--- src/rtl/wrr_arbiter_pkg.sv ---
// Shared FSM encodings for the weighted round-robin arbiter.
// The state values are plain defines so any file can use them without an import.
`ifndef WRR_ARBITER_DEFS
`define WRR_ARBITER_DEFS
`define WRR_ST_IDLE  1'b0
`define WRR_ST_BURST 1'b1
`endif

package wrr_arbiter_pkg;

    typedef enum logic {
        ST_IDLE  = `WRR_ST_IDLE,
        ST_BURST = `WRR_ST_BURST
    } state_e;

    // Index width that stays legal when there is a single requester.
    function automatic int ptr_width(input int n);
        return (n > 1) ? $clog2(n) : 1;
    endfunction

endpackage

--- src/rtl/wrr_arbiter_rr_priority_select.sv ---
// Wrapping priority search: the first set request at or above i_ptr,
// wrapping modulo N, reported as both a one-hot vector and an index.
module rr_priority_select #(
    parameter int N     = 4,
    parameter int PTR_W = 2
) (
    input  logic [N-1:0]     i_req,
    input  logic [PTR_W-1:0] i_ptr,
    output logic [N-1:0]     o_onehot,
    output logic [PTR_W-1:0] o_idx
);

    logic w_found;

    // Scan N positions starting at i_ptr; first hit wins.
    always_comb begin
        o_onehot = '0;
        o_idx    = '0;
        w_found  = 1'b0;
        for (int k = 0; k < N; k++) begin
            int j;
            j = int'(i_ptr) + k;
            if (j >= N) begin
                j = j - N;
            end else begin
                j = j;
            end
            if (!w_found && i_req[j]) begin
                w_found     = 1'b1;
                o_onehot[j] = 1'b1;
                o_idx       = PTR_W'(j);
            end else begin
                w_found = w_found;
            end
        end
    end

endmodule

--- src/rtl/wrr_arbiter.sv ---
// Weighted round-robin arbiter: one port owns the output for up to its
// weight in words, then ownership passes on after one idle cycle.
module wrr_arbiter
    import wrr_arbiter_pkg::*;
#(
    parameter int DATA_WIDTH   = 16,
    parameter int N_INPUTS     = 4,
    parameter int WEIGHT_WIDTH = 4
) (
    input  logic                             clk,
    input  logic                             rst,
    input  logic [N_INPUTS-1:0]              valid_in,
    output logic [N_INPUTS-1:0]              ready_out,
    input  logic [N_INPUTS*DATA_WIDTH-1:0]   data_in,
    input  logic [N_INPUTS*WEIGHT_WIDTH-1:0] weight_in,
    output logic [DATA_WIDTH-1:0]            data_out,
    output logic                             valid_out,
    input  logic                             ready_in,
    output logic [N_INPUTS-1:0]              grant
);

    localparam int PTR_W = ptr_width(N_INPUTS);
    localparam logic [WEIGHT_WIDTH-1:0] ONE_CNT = {{(WEIGHT_WIDTH-1){1'b0}}, 1'b1};
    localparam logic [PTR_W-1:0] LAST_PORT = PTR_W'(N_INPUTS - 1);

    state_e                  r_state;
    logic [PTR_W-1:0]        r_ptr;
    logic [PTR_W-1:0]        r_owner;
    logic [WEIGHT_WIDTH-1:0] r_cnt;
    logic [N_INPUTS-1:0]     r_grant;
    logic [DATA_WIDTH-1:0]   r_data;
    logic                    r_valid;

    logic [N_INPUTS-1:0]     w_sel_onehot;
    logic [PTR_W-1:0]        w_sel_idx;
    logic [WEIGHT_WIDTH-1:0] w_sel_weight;
    logic [WEIGHT_WIDTH-1:0] w_sel_cnt;
    logic [DATA_WIDTH-1:0]   w_owner_data;
    logic [PTR_W-1:0]        w_next_ptr;
    logic                    w_owner_valid;
    logic                    w_out_free;
    logic                    w_fire;
    logic                    w_burst;

    rr_priority_select #(
        .N     (N_INPUTS),
        .PTR_W (PTR_W)
    ) u_select (
        .i_req    (valid_in),
        .i_ptr    (r_ptr),
        .o_onehot (w_sel_onehot),
        .o_idx    (w_sel_idx)
    );

    // Owner-side handshake and the weight latched at grant time.
    always_comb begin
        w_burst       = (r_state == ST_BURST);
        w_owner_valid = valid_in[r_owner];
        w_owner_data  = data_in[int'(r_owner)*DATA_WIDTH +: DATA_WIDTH];
        w_sel_weight  = weight_in[int'(w_sel_idx)*WEIGHT_WIDTH +: WEIGHT_WIDTH];
        w_sel_cnt     = (w_sel_weight == '0) ? ONE_CNT : w_sel_weight;
        w_out_free    = !r_valid || ready_in;
        w_fire        = w_burst && w_owner_valid && w_out_free;
        w_next_ptr    = (r_owner == LAST_PORT) ? '0 : r_owner + PTR_W'(1);
        ready_out     = (w_burst && w_out_free) ? r_grant : '0;
    end

    // Arbitration FSM: grant, burst counting and pointer advance.
    always_ff @(posedge clk or negedge rst) begin
        if (!rst) begin
            r_state <= ST_IDLE;
            r_ptr   <= '0;
            r_owner <= '0;
            r_cnt   <= '0;
            r_grant <= '0;
        end else begin
            case (r_state)
                ST_IDLE: begin
                    if (|valid_in) begin
                        r_state <= ST_BURST;
                        r_grant <= w_sel_onehot;
                        r_owner <= w_sel_idx;
                        r_cnt   <= w_sel_cnt;
                    end
                end
                ST_BURST: begin
                    if (w_fire) begin
                        r_cnt <= r_cnt - ONE_CNT;
                    end
                    // An owner that stops requesting forfeits the rest of its weight.
                    if ((w_fire && r_cnt == ONE_CNT) || !w_owner_valid) begin
                        r_state <= ST_IDLE;
                        r_grant <= '0;
                        r_ptr   <= w_next_ptr;
                    end
                end
                default: begin
                    r_state <= ST_IDLE;
                    r_grant <= '0;
                end
            endcase
        end
    end

    // Output register: load on transfer, drain when downstream accepts.
    always_ff @(posedge clk or negedge rst) begin
        if (!rst) begin
            r_data  <= '0;
            r_valid <= 1'b0;
        end else if (w_fire) begin
            r_data  <= w_owner_data;
            r_valid <= 1'b1;
        end else if (ready_in) begin
            r_valid <= 1'b0;
        end
    end

    assign grant     = r_grant;
    assign data_out  = r_data;
    assign valid_out = r_valid;

endmodule

--- config.mk ---
export PLATFORM = ihp-sg13g2
export DESIGN_NAME = wrr_arbiter
export DESIGN_NICKNAME = d
export VERILOG_FILES = /design/src/rtl/wrr_arbiter_pkg.sv /design/src/rtl/wrr_arbiter_rr_priority_select.sv /design/src/rtl/wrr_arbiter.sv
export SDC_FILE = /design/constraint.sdc
export NUM_CORES = 1
export LEC_CHECK = 0
export BUFFER_PORTS_ARGS = -buffer_cell sg13g2_buf_2
export CAP_MARGIN = 0
export CELL_PAD_IN_SITES_DETAIL_PLACEMENT = 1
export CELL_PAD_IN_SITES_GLOBAL_PLACEMENT = 1
export CORE_UTILIZATION = 37
export CTS_BUF_LIST = sg13g2_buf_16
export DETAILED_ROUTE_END_ITERATION = 8
export PLACE_DENSITY_LB_ADDON = 0.1
export SYNTH_ARGS = -nofsm -noshare
export SYNTH_HDL_FRONTEND = slang
export SYNTH_SLANG_ARGS = --single-unit
export TNS_END_PERCENT = 1
--- constraint.sdc ---
create_clock -name clk -period 1.3 [get_ports clk]
set_input_delay 0.13 -clock clk [delete_from_list [all_inputs] [get_ports clk]]
set_output_delay 0.13 -clock clk [all_outputs]
set_load 0.01 [all_outputs]
==> results of run 1 <==
-- layout make-up --
class / count / area share, %
multi-input cells: 118 / 36.9
flip-flops and latches: 30 / 29.5
repair buffers: 134 / 24.4
clock buffers: 9 / 8.19
inverters: 7 / 0.801
clock inverters: 2 / 0.218
-- worst min-delay path, stage by stage --
cell     delay, ps
buf_2           80
nand4_1         50
o21ai_1         40
-- Yosys cell counts --
library cell | n | share of area [%]
dfrbpq_1 | 30 | 42
mux4_1 | 21 | 23
o21ai_1 | 18 | 4.7
mux2_1 | 16 | 8.3
nand2_1 | 12 | 2.5
nor2_1 | 9 | 1.9
a21oi_1 | 7 | 1.8
and2_1 | 6 | 1.6
inv_1 | 6 | 0.94
nand3_1 | 6 | 1.6
or2_1 | 6 | 1.6
buf_4 | 5 | 2.1
nand2b_1 | 4 | 1.0
a221oi_1 | 2 | 0.83
buf_1 | 2 | 0.42
buf_2 | 2 | 0.52
nor3_1 | 2 | 0.52
a21oi_2 | 1 | 0.42
a22oi_1 | 1 | 0.31
buf_8 | 1 | 0.68
inv_2 | 1 | 0.21
mux2_2 | 1 | 0.57
nand4_1 | 1 | 0.31
nor2b_2 | 1 | 0.37
nor4_1 | 1 | 0.31
or3_2 | 1 | 0.42
or4_1 | 1 | 0.42
xor2_1 | 1 | 0.42
-- cells by family (layout without fill, tap and decap cells) --
| group | after synthesis | after routing | synth area share, % |
|---|---|---|---|
| AO/OA/AOI/OAI | 29 | 29 | 8.08 |
| XOR/XNOR | 1 | 1 | 0.417 |
| buffers and inverters | 17 | 152 | 4.85 |
| flip-flops | 30 | 30 | 42.3 |
| multiplexers | 38 | 38 | 31.9 |
| AND/OR/NAND/NOR | 50 | 50 | 12.5 |
-- registers in the layout, indices dropped and copies added (netlist names) --
| name | cells |
|---|---|
| data_out | 16 |
| r_owner | 2 |
| valid_out | 1 |
| grant | 4 |
| r_cnt | 4 |
| r_state | 1 |
| r_ptr | 2 |
-- per-layer routing --
layer	up-vias	wire [um]	track usage (%)
Metal3	6	3930	11.7
Metal4	0	23	0
Metal1	933	-	-
Metal2	757	4960	17.9
Metal5	-	0	0
-- per-stage QoR --
| step | cell area (um^2) | utilization (%) | worst slack [ps] | std cells | hold slack (ps) |
|---|---|---|---|---|---|
| 4_1_cts | 4980 | 54.6 | 107 | 300 | 169 |
| 3_5_place_dp | 4560 | 50.0 | 38.5 | 289 | 300 |
| 6_report | 4980 | 54.6 | 103 | 300 | 180 |
| 5_1_grt | 4980 | 54.6 | 27.5 | 300 | 186 |
| 3_3_place_gp | 4560 | 50.0 | 56.2 | 289 | 298 |
| 2_1_floorplan | 3480 | - | 161 | 165 | 227 |
-- worst paths after layout --
path | start | to | slack, ps | cells after the start
max in group asynchronous | rst | data_out[11] | 810 | 2
min | valid_in[3] | grant[3] | 180 | 3
min in group asynchronous | rst | r_owner[0] | 190 | 1
max reg2reg | r_ptr[0] | r_cnt[0] | 100 | 7
max | r_ptr[0] | r_cnt[0] | 100 | 7
min reg2reg | grant[2] | grant[2] | 300 | 2
-- power by group --
group	internal, mW	switching [mW]
clock	1.01	0.344
combinational	1.37	0.951
sequential	1.90	0.208
total	4.28	1.50
==> metrics.md, run 1 <==
| Metric | Value |
|---|---|
| Final weighted congestion in routability-driven placement | 0.524 |
| Crit path launch type | register |
| Worst path max stage delay | about 230 ps |
| Fin. Hold Viols | 0 |
| Initial core utilization | 38.1% |
| Syn_nets | 252 |
| Worst EP required | 1330 ps |
| Final setup TNS | 0 ps |
| # DRC | 0 |
| First-pass GRT wire length | 13.6 mm |
| Gr usage total | a little over 7% |
| CP Capture Type | register |
| Area grow syn2layout | 43.2% |
| Initial antenna violation count | 0 |
| Setup Fix Bufs, Post-CTS | 0 |
| Detailed Route WL | 8.92 mm |
| Max_cap viols | 0 |
| Pwr Density | 1160 nW/um^2 |
| Clock Sinks | 30 |
| CP max FO | 6 |
| GRT overflow | 0 |
| Yosys reg bits | 30 |
| DRT iter0 DRCs | 71 |
| Worst slew pin tran | around 240 ps |
| CTS tree | done |
| Share of layout cells above drive strength 1 | 43.7% |
| Distinct cells, synth | 28 |
| Fillcell total | approximately 580 |
| TritonCTS Buffers | 9 |
| Pre-antenna DRT Iters | 4 |
| Antenna Cells | 0 |
| WL per Instance | 29.7 um |
| Most common cell after layout, fill and taps aside | buf_2 |
| Synthesized area | 3480 um^2 |
| Status | finished clean |
| CP Buf/Inv Count | 1 |
| Fmax | 836 MHz |
| Final setup violation count | 0 |
| Hold/Removal Path Class | in -> reg |
| Post-Syn Instances | roughly 170 |
| # resized after CTS | 0 |
| CP delay by family, top | simple AND/OR/NAND/NOR gates |
| VDD IR-drop max | 0.0131 V |
| Ports | between 100 and 150 |
| IO buf count | 111 |
| Commonest cells after routing, fill and taps aside | buf_2, dfrbpq_1, mux4_1, o21ai_1, buf_1 |
| Maximum root-to-sink buffer count | 2 |
| Final worst path period need | 1200 ps |
| Max-fanout violation count | 0 |
| Vias per cell | 5.65 |
| Clock skew | about 3.2 ps |
| Die Width | 132 um |
| Vias in the first global route | 1933 |
| Vias | 1696 |
| Final HPWL DP | roughly 7.6 mm |
| Final Cycle Share | between 90 and 100% |
| Die area | 17400 um^2 |
| Routed Antenna Nets | 0 |
| Core area | 9120 um^2 |
| Sequential share of the synthesized area | 42.3% |
| Largest net degree at the start of global routing | 9 |
| CP Cell Sequence | nor2b_2 -> or2_1 -> a22oi_1 -> buf_8 -> mux4_1 -> or4_1 -> o21ai_1 |
| Storage cell area | 1470 um^2 |
| Multi-input gate area | 1840 um^2 |
| Pleak | approximately 270 nW |
| Final Slew Violations | 0 |
| Crit path max-delay cell type | mux4_1 |
| Clock Latency Late Sink | 160 ps |
| Arrival @ worst endpoint | about 1200 ps |
| RSZ-0062 raised after global routing | no |
| Syn avg cell area | 21.1 um^2 |
| CTS Root Cell | buf_16 |
| Tapcells | 0 |
| Clock transition at path regs | 20 ps |
| Die Height | 132 um |
| FP Rows | 25 |
| Worst slew margin | 90.6% |
| Syn. warnings | 1 |
| Total power | just under 6 mW |
| Kind of critical path | reg -> reg |
| H-tree lvl count | 3 |
| Nets | 387 |
| Hold buffer count at CTS | 0 |
Power figures use the tool's default switching activity.
==> run 2, diff against run 1 <==
--- a/config.mk
+++ b/config.mk
@@ -5,11 +5,12 @@
 export SDC_FILE = /design/constraint.sdc
 export NUM_CORES = 1
 export LEC_CHECK = 0
+export ABC_AREA = 1
 export BUFFER_PORTS_ARGS = -buffer_cell sg13g2_buf_2
 export CAP_MARGIN = 0
 export CELL_PAD_IN_SITES_DETAIL_PLACEMENT = 1
 export CELL_PAD_IN_SITES_GLOBAL_PLACEMENT = 1
-export CORE_UTILIZATION = 37
+export CORE_UTILIZATION = 36
 export CTS_BUF_LIST = sg13g2_buf_16
 export DETAILED_ROUTE_END_ITERATION = 8
 export PLACE_DENSITY_LB_ADDON = 0.1
==> run 2 against run 1 <==
Against the previous run: first-iteration DRC count rose by 39%; critical path depth rose by 8; clock power barely moved; die area rose by 16%; sequential share of layout area fell by 5.0 points; the flow now finishes with violations (negative setup slack); hold slack got worse by 57 ps; via count rose by 56%; setup slack got worse by 290 ps.
==> metrics.md, run 2 <==
| Metric | Value |
|---|---|
| Status | finished, violations left |
| Failing checks | negative setup slack |
| Most common cell after layout, fill and taps aside | buf_2 |
| Storage cell area | 1470 um^2 (+0.25%) |
| Biggest area consumer among synthesized cells | dfrbpq_1 |
| Antenna Cells | 0 (unchanged) |
| Clock Latency Late Sink | 160 ps (about the same) |
| VDD IR-drop max | 0.0201 V (+53%) |
| Clock transition at path regs | 20 ps (about the same) |
| DRT iter0 DRCs | 99 (+39%) |
| FF-to-FF path depth | 15 (+8) |
| Core area | 10900 um^2 (+19%) |
| Final worst path period need | 1490 ps (+293 ps) |
| Worst EP required | 1340 ps (about the same) |
| Max_cap viols | 0 (unchanged) |
| Worst R2R End | r_cnt[2] |
| Syn_nets | 411 (+63%) |
| GRT overflow | 0 (unchanged) |
| Post-Syn Instances | 324 (+96%) |
| Clock skew | 2.12 ps (-1.12 ps) |
| Sequential share of the synthesized area | 35.7% (-6.5 points) |
| RR Startpoint | r_ptr[0] |
| Crit path to | r_cnt[2] |
| # DRC | 0 (unchanged) |
| Top_reg_cell synth | dfrbpq_1 |
| CP Cell Sequence | buf_2 -> nor2_1 -> nor2_2 -> nor2_2 -> nor2_2 -> nand2_2 -> nand3_1 -> nand2_2 -> buf_8 -> nand2b_1 -> nand3_1 -> nand3_1 -> buf_1 -> nand3_1 -> o21ai_1 |
| Max reg flops | 16 (unchanged) |
| Final Cycle Share | 115% (+23 points) |
| Hold/Removal Path Class | in -> reg |
| Die Width | 142 um (+7.5%) |
| First-pass GRT wire length | 18.1 mm (+33%) |
| Die Height | 142 um (+7.5%) |
| Area contributors post-synth | dfrbpq_1, nand2_1, a21oi_1, nand3_1, mux2_1 |
| Max-fanout violation count | 0 (unchanged) |
| Commonest cells post-synth | nand2_1, a21oi_1, nand3_1 |
| Maximum root-to-sink buffer count | 2 (unchanged) |
| CTS tree | done |
| Commonest cells after routing, fill and taps aside | buf_2, nand2_1, buf_1, a21oi_1, nand3_1 |
| CP max FO | 8 (+2) |
| TritonCTS Buffers | 9 (unchanged) |
| RSZ-0062 raised after global routing | yes |
| Routed Antenna Nets | 0 (unchanged) |
| Tapcells | 0 (unchanged) |
| Syn. warnings | 1 (unchanged) |
| IO buf count | 111 (unchanged) |
| Worst path max stage delay | 220 ps (about the same) |
| Vias | 2639 (+56%) |
| Final setup TNS | -552 ps (-552 ps) |
| Multi-input gate area | 2360 um^2 (+28%) |
| Vias per cell | 5.30 (-6.3%) |
| Yosys reg bits | 30 (unchanged) |
| Ports | 112 (unchanged) |
| Initial core utilization | 37.8% (-0.31 points) |
| Vias in the first global route | 2891 (+50%) |
| Kind of critical path | reg -> reg |
| Pleak | 291 nW (+6.3%) |
| Fin. Hold Viols | 0 (unchanged) |
| Pre-antenna DRT Iters | 4 (unchanged) |
| Final Slew Violations | 0 (unchanged) |
| Share of layout cells above drive strength 1 | 34.5% (-9.1 points) |
| WL per Instance | 24.2 um (-18%) |
| Arrival @ worst endpoint | 1530 ps (+300 ps) |
| R2R Setup Slk | -190 ps (-290 ps) |
| Detailed Route WL | 12.1 mm (+35%) |
| Clock Sinks | 30 (unchanged) |
| Final setup violation count | 4 (+4) |
| Crit path max-delay cell type | dfrbpq_2 |
| Worst slew pin tran | 258 ps (+21.1 ps) |
| Hold buffer count at CTS | 0 (unchanged) |
| Count leader, synth | nand2_1 |
| Fillcell total | 834 (+43%) |
| Dpl cells | 479 (+66%) |
| Area share of the largest cell type after synthesis | 35.7% (-6.5 points) |
| CP dominant cell by count | nand3_1 |
| H-tree lvl count | 3 (unchanged) |
| FP Rows | 27 (+8.0%) |
| Critical path startpoint | r_ptr[0] |
| Non-filler instance count after layout | 498 (+66%) |
| Gr usage total | 7.87% (+0.66 points) |
| Syn avg cell area | 12.7 um^2 (-40%) |
| Synthesized area | 4120 um^2 (+18%) |
| Fin worst setup slack | -190 ps (-293 ps) |
| Fmax | 671 MHz (-20%) |
| Final HPWL DP | 9.95 mm (+31%) |
| Distinct cells, synth | 23 (-18%) |
| Crit path launch type | register |
| Initial antenna violation count | 0 (unchanged) |
| Area grow syn2layout | 46.1% |
| CP Capture Type | register |
| Die area | 20100 um^2 (+16%) |
| CTS Root Cell | buf_16 |
| Worst slew margin | 89.7% (-0.84 points) |
| Nets | 585 (+51%) |
| Largest net degree at the start of global routing | 9 (unchanged) |
| Final weighted congestion in routability-driven placement | 0.518 (-1.1%) |
| Pwr Density | 1190 nW/um^2 (+2.2%) |
## run 2: layer usage
layer | global-route usage [%] | up-vias | routed length [um]
Metal1 | - | 1455 | -
Metal2 | 20.4 | 1165 | 7090
Metal3 | 12.0 | 19 | 4880
Metal4 | 0 | 0 | 87
Metal5 | 0 | - | 0
## run 2: worst max-delay path: cells and delay by family (launching register included)
family                 cells  cell delay [ps]
and+or+nand+nor           11              810
DFF                        1              220
AOI/OAI and AO/OA          1               40
buffers and inverters      3              290
## run 2: cells by family after synthesis
logic type / Yosys count / synth area share [%]
buffers and inverters: 47 / 8.60
and+or+nand+nor: 158 / 31.3
xor gates and xnor gates: 4 / 1.41
muxes: 16 / 7.06
AOI/OAI and AO/OA: 69 / 15.9
DFF: 30 / 35.7
## run 2: through the flow
stage / hold WS, ps / power [mW] / utilization [%] / cell area [um^2] / setup WS [ps]
final: 123 / 7.13 / 55.3 / 6010 / -190
after global routing: 110 / 7.68 / 55.3 / 6010 / -305
after CTS: 114 / 6.99 / 54.3 / 5900 / -124
after detailed placement: 298 / 5.50 / 49.9 / 5430 / -155
after global placement: 284 / 5.42 / 49.9 / 5430 / -125
after floorplan: 212 / 4.31 / - / 4130 / -3.93
## run 2: how the worst min path moves through the flow
stage,slack (ps),startpoint,cells after the start,end
3_3_place_gp,280,ready_in,2,valid_out
6_report,120,ready_in,2,valid_out
2_1_floorplan,210,ready_in,1,valid_out
5_1_grt,110,ready_in,2,valid_out
3_5_place_dp,300,rst,1,data_out[7]
4_1_cts,110,ready_in,2,valid_out
## run 2: area by class of cell
class	instances	area share (%)
multi-input cells	247	39.3
repair buffers	179	26.2
inverters	31	3.02
clock buffers	9	6.79
clock inverters	2	0.181
flip-flops and latches	30	24.5
## run 2: power by group
part / internal [mW] / total [mW] / switching, mW
sequential: 1.92 / 2.11 / 0.188
clock: 1.01 / 1.36 / 0.355
combinational: 1.64 / 3.66 / 2.02
## run 2: what timing repair did
item                       in CTS  in global routing
setup buffers                   3                  5
setup endpoints to repair      18                 21
resized for setup              12                 19
pin swaps                       6                 13
==> run 3, diff against run 2 <==
--- a/config.mk
+++ b/config.mk
@@ -14,6 +14,7 @@
 export CTS_BUF_LIST = sg13g2_buf_16
 export DETAILED_ROUTE_END_ITERATION = 8
 export PLACE_DENSITY_LB_ADDON = 0.1
+export SETUP_SLACK_MARGIN = 0.02
 export SYNTH_ARGS = -nofsm -noshare
 export SYNTH_HDL_FRONTEND = slang
 export SYNTH_SLANG_ARGS = --single-unit
==> run 3 against run 2 <==
Against the previous run: the run still ends with negative setup slack unresolved; flip-flop and latch count stayed put; largest power group unchanged; hold slack hardly changed; total power is essentially flat; sequential share of layout area unchanged; first-iteration DRC count shrank 3.0%; via count is 0.15% higher; critical path type unchanged; cell area unchanged.
==> metrics.md, run 3 (same netlist as run 2, synthesis figures left out) <==
| Metric | Value |
|---|---|
| Status | finished, violations left |
| Failing checks | negative setup slack |
| Arrival @ worst endpoint | 1520 ps (about the same) |
| Max_cap viols | 0 (unchanged) |
| Share of layout cells above drive strength 1 | 34.5% (unchanged) |
| Final setup TNS | -535 ps (+16.9 ps) |
| Gr usage total | 7.87% (unchanged) |
| Fin worst setup slack | -185 ps (+4.71 ps) |
| Pre-antenna DRT Iters | 4 (unchanged) |
| RSZ-0062 raised after global routing | yes |
| Tapcells | 0 (unchanged) |
| Worst EP required | 1340 ps (about the same) |
| Die Height | 142 um (unchanged) |
| Post-Place Worst Slack | -155 ps (unchanged) |
| CP dominant cell by count | nand3_1 |
| Nets | 585 (unchanged) |
| Clock Sinks | 30 (unchanged) |
| Pleak | 290 nW (-0.14%) |
| Final worst path period need | 1480 ps (-4.71 ps) |
| Largest net degree at the start of global routing | 9 (unchanged) |
| Final Cycle Share | 114% (-0.36 points) |
| Worst slew margin | 90.2% (+0.47 points) |
| # DRC | 0 (unchanged) |
| Fin. Hold Viols | 0 (unchanged) |
| CTS tree | done |
| Most common cell after layout, fill and taps aside | buf_2 |
| DRT iter0 DRCs | 96 (-3.0%) |
| Crit path launch type | register |
| Initial core utilization | 37.8% (unchanged) |
| Pwr Density | 1190 nW/um^2 (about the same) |
| VDD IR-drop max | 0.0201 V (+0.20%) |
| Clock skew | 2.45 ps (+0.327 ps) |
| Worst path max stage delay | 220 ps (about the same) |
| Max-fanout violation count | 0 (unchanged) |
| Hold/Removal Path Class | in -> reg |
| CP Cell Sequence | buf_2 -> nor2_1 -> nor2_2 -> nor2_2 -> nor2_2 -> nand2_2 -> nand3_1 -> nand2_2 -> buf_8 -> nand2b_1 -> nand3_1 -> nand3_1 -> buf_1 -> nand3_1 -> o21ai_1 |
| Max reg flops | 16 (unchanged) |
| CTS Root Cell | buf_16 |
| DP Area | 5430 um^2 (unchanged) |
| Core area | 10900 um^2 (unchanged) |
| Vias per cell | 5.31 (+0.15%) |
| Final Slew Violations | 0 (unchanged) |
| CP Capture Type | register |
| Final instance area | 6010 um^2 (unchanged) |
| CP max FO | 8 (unchanged) |
| TritonCTS Buffers | 9 (unchanged) |
| Worst slew pin tran | 246 ps (-11.9 ps) |
| FP Rows | 27 (unchanged) |
| Clock Latency Late Sink | 160 ps (about the same) |
| Final setup violation count | 4 (unchanged) |
| First-pass GRT wire length | 18.1 mm (unchanged) |
| Detailed Route WL | 12.1 mm (about the same) |
| Antenna Cells | 0 (unchanged) |
| Metal2 wire length | 7.06 mm (-0.39%) |
| Routed Antenna Nets | 0 (unchanged) |
| Clock transition at path regs | 20 ps (about the same) |
| Fmax | 673 MHz (+0.32%) |
| Die area | 20100 um^2 (unchanged) |
| Vias in the first global route | 2891 (unchanged) |
| Initial antenna violation count | 0 (unchanged) |
| Final weighted congestion in routability-driven placement | 0.518 (unchanged) |
| Final HPWL DP | 9.95 mm (unchanged) |
| GRT overflow | 0 (unchanged) |
| WHS | 123 ps (-0.156 ps) |
| Kind of critical path | reg -> reg |
| Top sig layer | Metal4 |
| Wire length on Metal4 | 126 um (+45%) |
| H-tree lvl count | 3 (unchanged) |
| Vias | 2643 (+0.15%) |
| Maximum root-to-sink buffer count | 2 (unchanged) |
| Crit path max-delay cell type | dfrbpq_2 |
| WL per Instance | 24.2 um (about the same) |
| Metal3 wire len | 4.88 mm (about the same) |
| Commonest cells after routing, fill and taps aside | buf_2, nand2_1, buf_1, a21oi_1, nand3_1 |
| Area grow syn2layout | 46.1% (unchanged) |
| IO buf count | 111 (unchanged) |
| Ports | 112 (unchanged) |
| Die Width | 142 um (unchanged) |
==> run 3: cell counts in the layout (fill, tap and decap cells not counted) <==
No cell type changed its count.
==> run 3: routing by layer <==
metal,global-route usage [%],up-vias
Metal1,-,1455
Metal2,20.4,1163
Metal3,12.0,25
Metal4,0,0
Metal5,0,-
==> run 3: worst paths after layout <==
check | startpoint | endpoint | slack (ps) | depth (start not counted)
worst max-delay path | r_ptr[0] | r_cnt[2] | -180 | 15
worst min-delay path | ready_in | valid_out | 120 | 2
worst max register to register | r_ptr[0] | r_cnt[2] | -180 | 15
worst min register to register | valid_out | valid_out | 310 | 2
max in group asynchronous | rst | grant[0] | 680 | 3
min in group asynchronous | rst | data_out[7] | 140 | 1
==> run 3: through the flow <==
| stage | util (%) | total power [mW] | cells |
|---|---|---|---|
| after detailed placement | 49.9 | 5.50 | 479 |
| after floorplan | - | 4.31 | 324 |
| final | 55.3 | 7.14 | 498 |
| after global placement | 49.9 | 5.42 | 479 |
| after CTS | 54.3 | 7.00 | 493 |
| after global routing | 55.3 | 7.68 | 498 |
==> run 3: timing repair <==
| action | 4_1_cts | 5_1_grt |
|---|---|---|
| gates resized for setup | 13 | 18 |
| pin swaps | 6 | 13 |
| setup endpoints to repair | 18 | 21 |
| setup buffers | 3 | 5 |
| hold buffers | 0 | 0 |
==> run 3: critical path: cells and delay by family (launching register included) <==
family          cells  cell delay (ps)
simple gates       11              820
flops               1              220
buf+inv             3              290
compound gates      1               40
==> run 3: area by class of cell <==
type                       instances  area [um^2]
fill                             836         4860
multi-input combinational        247         2360
timing repair buffer             179         1580
sequential                        30         1470
clock buffer                       9          408
inverter                          31          181
clock inverter                     2         10.9
==> run 3: power by group <==
group / total (mW) / switching (mW) / internal (mW)
logic: 3.67 / 2.02 / 1.64
registers: 2.11 / 0.189 / 1.92
clock network: 1.36 / 0.354 / 1.01
total: 7.14 / 2.57 / 4.57
